[config.mk]
export PLATFORM = asap7
export DESIGN_NAME = motor_drive_sequencer
export DESIGN_NICKNAME = d
export VERILOG_FILES = /design/src/rtl/motor_drive_sequencer.sv
export SDC_FILE = /design/constraint.sdc
export NUM_CORES = 1
export LEC_CHECK = 0
export ABC_AREA = 1
export BUFFER_PORTS_ARGS = -buffer_cell BUFx2_ASAP7_75t_R
export CAP_MARGIN = 30
export CORE_MARGIN = 2
export CORE_UTILIZATION = 25
export CORNER = BC
export DETAILED_ROUTE_END_ITERATION = 10
export PLACE_DENSITY = 0.53
export SYNTH_ARGS = -nofsm -noshare
export SYNTH_HDL_FRONTEND = slang
export SYNTH_SLANG_ARGS = --single-unit
[constraint.sdc]
# times in ps, capacitances in fF
create_clock -name clk -period 260 [get_ports clk]
set_clock_uncertainty 20 [all_clocks]
set_input_delay 52 -clock clk [delete_from_list [all_inputs] [get_ports clk]]
set_output_delay 52 -clock clk [all_outputs]
set_load 2 [all_outputs]
[src/rtl/motor_drive_sequencer.sv]
// ---------------------------------------------------------------------------
// motor_drive_sequencer
//
// Places a safety sequencer between the motor command logic and the drive
// pads for two motors. Each motor has a forward and a reverse drive line.
// The sequencer guarantees that:
//   - the two lines of one motor are never high together,
//   - every drive is held for at least MIN_ON_CYC cycles unless a safety
//     condition forces it off,
//   - both lines stay low for a dead-time after any drive ends, and
//   - a drive never switches directly from forward to reverse.
//
// The two channels are independent. They share only the clock, the reset,
// the enable and (optionally) the watchdog.
//
// Optional build macro: MOTOR_WDOG_EN
//   If defined, a heartbeat watchdog is built. If hb does not change for
//   WDOG_CYC cycles, wdog_trip latches and both channels are forced off.
//   If not defined, hb is ignored and wdog_trip is tied to 0.
//
// Ports:
//   clk        system clock
//   rst        synchronous active-high reset
//   en         drive enable (robot mode not OFF)
//   req_l      left request  [0]=forward [1]=reverse (2'b11 is illegal)
//   req_r      right request [0]=forward [1]=reverse (2'b11 is illegal)
//   hb         heartbeat from the mode logic (used only with MOTOR_WDOG_EN)
//   min11      left forward drive       (registered)
//   min21      left reverse drive       (registered)
//   min12      right forward drive      (registered)
//   min22      right reverse drive      (registered)
//   busy_l     left channel in dead-time   (registered)
//   busy_r     right channel in dead-time  (registered)
//   fault      sticky: an illegal request was sampled
//   wdog_trip  sticky: heartbeat watchdog expired
//
// Handshake: there is none. Requests are level signals sampled on every
// clk edge. Each output is a registered level that changes only on a clk
// edge.
// ---------------------------------------------------------------------------
module motor_drive_sequencer #(
  parameter int DEAD_CYC   = 1000,
  parameter int MIN_ON_CYC = 500,
  parameter int CNT_W      = 16,
  parameter int WDOG_CYC   = 50000
) (
  input  logic       clk,
  input  logic       rst,
  input  logic       en,
  input  logic [1:0] req_l,
  input  logic [1:0] req_r,
  input  logic       hb,
  output logic       min11,
  output logic       min21,
  output logic       min12,
  output logic       min22,
  output logic       busy_l,
  output logic       busy_r,
  output logic       fault,
  output logic       wdog_trip
);

  typedef enum logic [1:0] {
    ST_STOP = 2'd0,
    ST_FWD  = 2'd1,
    ST_REV  = 2'd2,
    ST_DEAD = 2'd3
  } state_t;

  localparam logic [1:0] REQ_FWD     = 2'b01;
  localparam logic [1:0] REQ_REV     = 2'b10;
  localparam logic [1:0] REQ_ILLEGAL = 2'b11;

  localparam logic [CNT_W-1:0] HOLD_LOAD = CNT_W'(MIN_ON_CYC - 1);
  localparam logic [CNT_W-1:0] DEAD_LOAD = CNT_W'(DEAD_CYC - 1);

  // Index 0 is the left channel. Index 1 is the right channel.
  state_t           state_q [2];
  logic [CNT_W-1:0] cnt_q   [2];
  logic [1:0]       req_ch  [2];
  logic [1:0]       fwd_q;
  logic [1:0]       rev_q;
  logic [1:0]       busy_q;
  logic             fault_q;
  logic             trip;

  assign req_ch[0] = req_l;
  assign req_ch[1] = req_r;

  // -------------------------------------------------------------------------
  // Heartbeat watchdog
  // -------------------------------------------------------------------------
`ifdef MOTOR_WDOG_EN
  localparam logic [CNT_W-1:0] WDOG_LAST = CNT_W'(WDOG_CYC - 1);

  logic             hb_q;
  logic [CNT_W-1:0] wdog_cnt_q;
  logic             trip_q;

  // wdog_cnt_q counts consecutive edges at which hb did not change.
  // The trip happens on the WDOG_CYC-th such edge. After that the
  // counter saturates.
  always_ff @(posedge clk) begin
    if (rst) begin
      hb_q       <= 1'b0;
      wdog_cnt_q <= '0;
      trip_q     <= 1'b0;
    end else begin
      hb_q <= hb;
      if (hb != hb_q) begin
        wdog_cnt_q <= '0;
      end else if (wdog_cnt_q == WDOG_LAST) begin
        trip_q <= 1'b1;
      end else begin
        wdog_cnt_q <= wdog_cnt_q + 1'b1;
      end
    end
  end

  assign trip = trip_q;
`else
  logic unused_hb;
  assign unused_hb = hb;
  assign trip      = 1'b0;
`endif

  // -------------------------------------------------------------------------
  // Per-channel transition decisions
  // -------------------------------------------------------------------------
  // leave:  a drive state must end on this edge.
  //         A forced exit (enable low, illegal request or watchdog trip)
  //         ignores the hold counter. A normal exit requires the hold to
  //         have expired and the request to differ from the current
  //         direction.
  // go_fwd / go_rev:  STOP may start a drive on this edge.
  logic [1:0] leave;
  logic [1:0] go_fwd;
  logic [1:0] go_rev;
  logic [1:0] force_off;

  always_comb begin
    leave     = '0;
    go_fwd    = '0;
    go_rev    = '0;
    force_off = '0;
    for (int ch = 0; ch < 2; ch++) begin
      force_off[ch] = !en || (req_ch[ch] == REQ_ILLEGAL) || trip;
      case (state_q[ch])
        ST_STOP: begin
          go_fwd[ch] = en && !trip && (req_ch[ch] == REQ_FWD);
          go_rev[ch] = en && !trip && (req_ch[ch] == REQ_REV);
        end
        ST_FWD: begin
          leave[ch] = force_off[ch] ||
                      ((cnt_q[ch] == '0) && (req_ch[ch] != REQ_FWD));
        end
        ST_REV: begin
          leave[ch] = force_off[ch] ||
                      ((cnt_q[ch] == '0) && (req_ch[ch] != REQ_REV));
        end
        default: ;
      endcase
    end
  end

  // -------------------------------------------------------------------------
  // Channel FSMs
  // -------------------------------------------------------------------------
  // Each output register is loaded together with the state, so the pads
  // follow the state on the same edge. A drive line goes high one cycle
  // after its request is sampled.
  //
  // A drive always passes through DEAD and then STOP. So after a reversal
  // request the pads are low for DEAD_CYC + 1 cycles.
  always_ff @(posedge clk) begin
    if (rst) begin
      for (int ch = 0; ch < 2; ch++) begin
        state_q[ch] <= ST_STOP;
        cnt_q[ch]   <= '0;
      end
      fwd_q   <= '0;
      rev_q   <= '0;
      busy_q  <= '0;
      fault_q <= 1'b0;
    end else begin
      if ((req_l == REQ_ILLEGAL) || (req_r == REQ_ILLEGAL)) begin
        fault_q <= 1'b1;
      end
      for (int ch = 0; ch < 2; ch++) begin
        case (state_q[ch])
          ST_STOP: begin
            if (go_fwd[ch]) begin
              state_q[ch] <= ST_FWD;
              cnt_q[ch]   <= HOLD_LOAD;
              fwd_q[ch]   <= 1'b1;
            end else if (go_rev[ch]) begin
              state_q[ch] <= ST_REV;
              cnt_q[ch]   <= HOLD_LOAD;
              rev_q[ch]   <= 1'b1;
            end
          end
          ST_FWD, ST_REV: begin
            if (leave[ch]) begin
              state_q[ch] <= ST_DEAD;
              cnt_q[ch]   <= DEAD_LOAD;
              fwd_q[ch]   <= 1'b0;
              rev_q[ch]   <= 1'b0;
              busy_q[ch]  <= 1'b1;
            end else if (cnt_q[ch] != '0) begin
              cnt_q[ch] <= cnt_q[ch] - 1'b1;
            end
          end
          ST_DEAD: begin
            // Requests and enable are ignored until the dead-time ends.
            if (cnt_q[ch] == '0) begin
              state_q[ch] <= ST_STOP;
              busy_q[ch]  <= 1'b0;
            end else begin
              cnt_q[ch] <= cnt_q[ch] - 1'b1;
            end
          end
          default: begin
            state_q[ch] <= ST_STOP;
            cnt_q[ch]   <= '0;
            fwd_q[ch]   <= 1'b0;
            rev_q[ch]   <= 1'b0;
            busy_q[ch]  <= 1'b0;
          end
        endcase
      end
    end
  end

  assign min11     = fwd_q[0];
  assign min21     = rev_q[0];
  assign min12     = fwd_q[1];
  assign min22     = rev_q[1];
  assign busy_l    = busy_q[0];
  assign busy_r    = busy_q[1];
  assign fault     = fault_q;
  assign wdog_trip = trip;

endmodule
==> summary.txt <==
STA
  • Pins Over Slew Limit: 0
  • Final Hold Fails: 0
  • TNS Setup: 0 ps
  • Hold WS: 15.3 ps
  • Final setup fails: 0
  • Worst-Margin Slew: 55.1 ps
  • Minimum clock period after layout: around 250 ps
  • RSZ-0062 raised after global routing: no
  • Period Utilization, post-route: between 90% and 100%
  • Slew HR: 82.8%
  • Fmax: roughly 4 GHz

Setup path
  • Critical path capture point type: flip-flop
  • CP Capture Point: cnt_q[1][11]
  • WS Path Type: flip-flop to flip-flop
  • CP startpoint kind: flip-flop
  • Worst reg2reg path depth: 10
  • CP arrival: between 200 and 300 ps
  • Crit path launch: cnt_q[1][1]
  • Crit-path max FO: 8
  • Reg2reg end: cnt_q[1][11]
  • Reg2Reg Launch Point: cnt_q[1][1]
  • Worst endpoint required time: between 200 and 300 ps
  • Worst R2R Setup Slack: between 10 and 15 ps

Synth
  • Synthesis-stage register bit count: between 40 and 50
  • Seq/Total Area, Yosys: a little under a third
  • Simple-Gate Fraction of Synth Area: between 30% and 40%
  • Mapped Avg Cell Area: 0.118 um2
  • Gate Count Post-Synth: ~340
  • Xor/xnor cell area share of the yosys netlist: 2.44%
  • Compound-cell area share of the yosys netlist: between 20% and 30%
  • Main combinational cell family by area after synthesis: simple AND/OR/NAND/NOR gates
  • Distinct cells, synth: 29
  • Post-synth net total: 343
  • Synth Warn #: 1
  • Adder-cell share of the synthesized area: 0%
  • Mapped Area: around 39 um2

CTS
  • Latest clock arrival within the worst-skew pair: about 43 ps
  • Max Root-Sink Buffers: 2
  • Clock Sinks: 43
  • Clock buffer count from CTS: 5
  • CTS Hold Bufs: 0
  • CTS root buf: BUFx4
  • CTS clk-pin slew, worst paths: 20 ps
  • TritonCTS clock tree: built
  • CTS H-tree depth: 2

Route
  • DR vias: roughly 2700
  • Vias per inst: slightly below 6
  • WL final: 656 um
  • Final ANT Viol Nets: 0
  • DR iter-0 viols: between 70 and 80
  • Drt first pass iters: 3
  • Detailed-route DRC error count: 0
  • DR WL/cell: roughly 1.4 um

Final layout
  • Post-layout net count: approximately 380
  • Share of layout cells above drive strength 1: 24.2%
  • Syn-to-layout area delta: 14.6%
  • ANT cells: 0
  • Fillcell total: 710
  • Finished Layout Cells: 462

Global route
  • GRT Overall Usage: between 3 and 4%
  • Vias in the first global route: 2567
  • Largest net degree at the start of global routing: 13
  • Grt total ovfl: 0
  • Global-route wire length before repair: ~1100 um

Power and ir drop
  • Clock share of power: between 9 and 10%
  • Maximum VDD drop: a little under 6 mV
  • Sw frac: 42.2%
  • Psw: roughly 0.55 mW
  • LEAKAGE: approximately 28 nW
  • Pwr dens: 29100 nW/um2
  • Internal: around 0.76 mW
  • Sequential Power Share: between 30% and 40%
  • Comb power frac: about 55%

Flow run
  • Count of maximum capacitance violations: 0

Floorplan
  • Core Box Area: 152 um2
  • Die X: about 17 um
  • FP Rows: 45
  • Chip Height: around 17 um
  • Initial Util: between 20% and 30%
  • IO Pins: 16
  • Full die area: about 270 um2

Worst hold path
  • Worst Hold Class: flip-flop to flip-flop

Outcome
  • Status: completed

Placed design
  • DP Cell Count: between 400 and 500
  • Routability congestion estimate: 0.534
  • Port Buffers: 13
  • Final HPWL DP: approximately 530 um
-- synthesized netlist by cell type, drive strengths merged --
master	number	area [um2]
AND2	16	1.40
AND3	9	0.787
AND4	3	0.306
AO21	27	2.36
AO22	1	0.131
AO32	5	0.583
AOI21	15	1.75
AOI22	3	0.437
BUF	8	0.846
DFFHQN	43	12.5
INV	55	2.42
NAND2	48	4.55
NAND3	4	0.642
NOR2	39	3.70
OA21	7	0.714
OA211	1	0.117
OAI21	33	3.85
OAI22	5	0.729
OR2	2	0.175
OR4	4	0.408
TIELO	1	0.0437
XNOR2	1	0.160
XOR2	5	0.802
-- sequential cells by signal, summed over array words and instances, names as in the netlist --
signal   count
busy_q       2
cnt_q       32
fault        1
fwd_q        2
rev_q        2
state_q      4
-- critical path: stages (launching register included) --
cell	delay, ps
DFFHQNx2	50
NAND2x2	16
NOR2x2	16
NAND2x2	17
NOR2x2	12
AOI21x1	14
OAI21x1	14
AOI21x1	23
NAND2x2	16
BUFx3	25
OAI21x1	11
-- per-layer routing --
layer	up-vias	wire length (um)	track usage, %
M2	1428	283	6.71
M1	1157	-	-
M7	-	0	0
M3	66	324	6.02
M5	0	16	0.781
M6	0	0	0
M4	19	31	1.04
-- logic make-up (layout without fill, tap and decap cells) --
kind of cell / Yosys count / count (layout)
AOI/OAI and AO/OA: 97 / 97
buffers and inverters: 63 / 100
xor gates and xnor gates: 6 / 6
DFF: 43 / 43
other: 1 / 1
and+or+nand+nor: 125 / 125
-- repair_timing --
| item | CTS | global route |
|---|---|---|
| endpoints found under the setup margin | 0 | 11 |
| setup buffers | 0 | 4 |
| gates resized for setup | 0 | 2 |
-- metrics by stage --
step	instance area [um2]	util [%]	setup WS, ps	power (mW)
4_1_cts	44.8	29.6	7.52	1.30
6_report	45.2	29.8	12.2	1.31
3_5_place_dp	44.2	29.2	7.26	1.18
5_1_grt	45.2	29.8	0.878	1.37
2_1_floorplan	39.5	-	4.94	1.08
3_3_place_gp	44.2	29.2	7.53	1.17
-- how the worst min path moves through the flow --
stage | startpoint | endpoint | cells past startpoint
detailed placement | cnt_q[1][15] | cnt_q[1][15] | 1
floorplan | cnt_q[1][15] | cnt_q[1][15] | 1
global placement | cnt_q[1][15] | cnt_q[1][15] | 1
finish | cnt_q[1][15] | cnt_q[1][15] | 1
global route | cnt_q[1][15] | cnt_q[1][15] | 1
CTS | cnt_q[1][15] | cnt_q[1][15] | 1
-- placed cells by master, fill, tap and decap left out, types with 4 or more instances in the layout --
| cell | instances |
|---|---|
| INVx1 | 54 |
| NAND2x1 | 42 |
| DFFHQNx1 | 42 |
| NOR2x1 | 34 |
| OAI21x1 | 33 |
| AO21x1 | 27 |
| BUFx3 | 23 |
| AND2x2 | 16 |
| AOI21x1 | 15 |
| BUFx2 | 14 |
| AND3x1 | 9 |
| OA21x2 | 7 |
| NAND2x2 | 6 |
| NOR2x2 | 5 |
| XOR2x2 | 5 |
| OAI22x1 | 5 |
| AO32x1 | 5 |
| BUFx4 | 5 |
| OR4x1 | 4 |
| NAND3x1 | 4 |
-- layout make-up --
| type | instances | area, um2 | area share [%] |
|---|---|---|---|
| Tie cell | 1 | 0.0437 | 0.0968 |
| Tap cell | 90 | 2.62 | 5.81 |
| Inverter | 55 | 2.42 | 5.35 |
| Sequential cell | 43 | 12.6 | 27.8 |
| Multi-Input combinational cell | 228 | 23.6 | 52.2 |
| Clock buffer | 6 | 0.583 | 1.29 |
| Timing Repair Buffer | 39 | 3.37 | 7.45 |
-- power groups by stage --
stage | Combinational [mW] | Clock (mW) | Sequential [mW]
2_1_floorplan | 0.592 | 0 | 0.486
3_3_place_gp | 0.695 | 0 | 0.479
3_5_place_dp | 0.700 | 0 | 0.480
4_1_cts | 0.702 | 0.134 | 0.469
5_1_grt | 0.756 | 0.140 | 0.475
6_report | 0.716 | 0.129 | 0.468
Power figures use the tool's default switching activity.
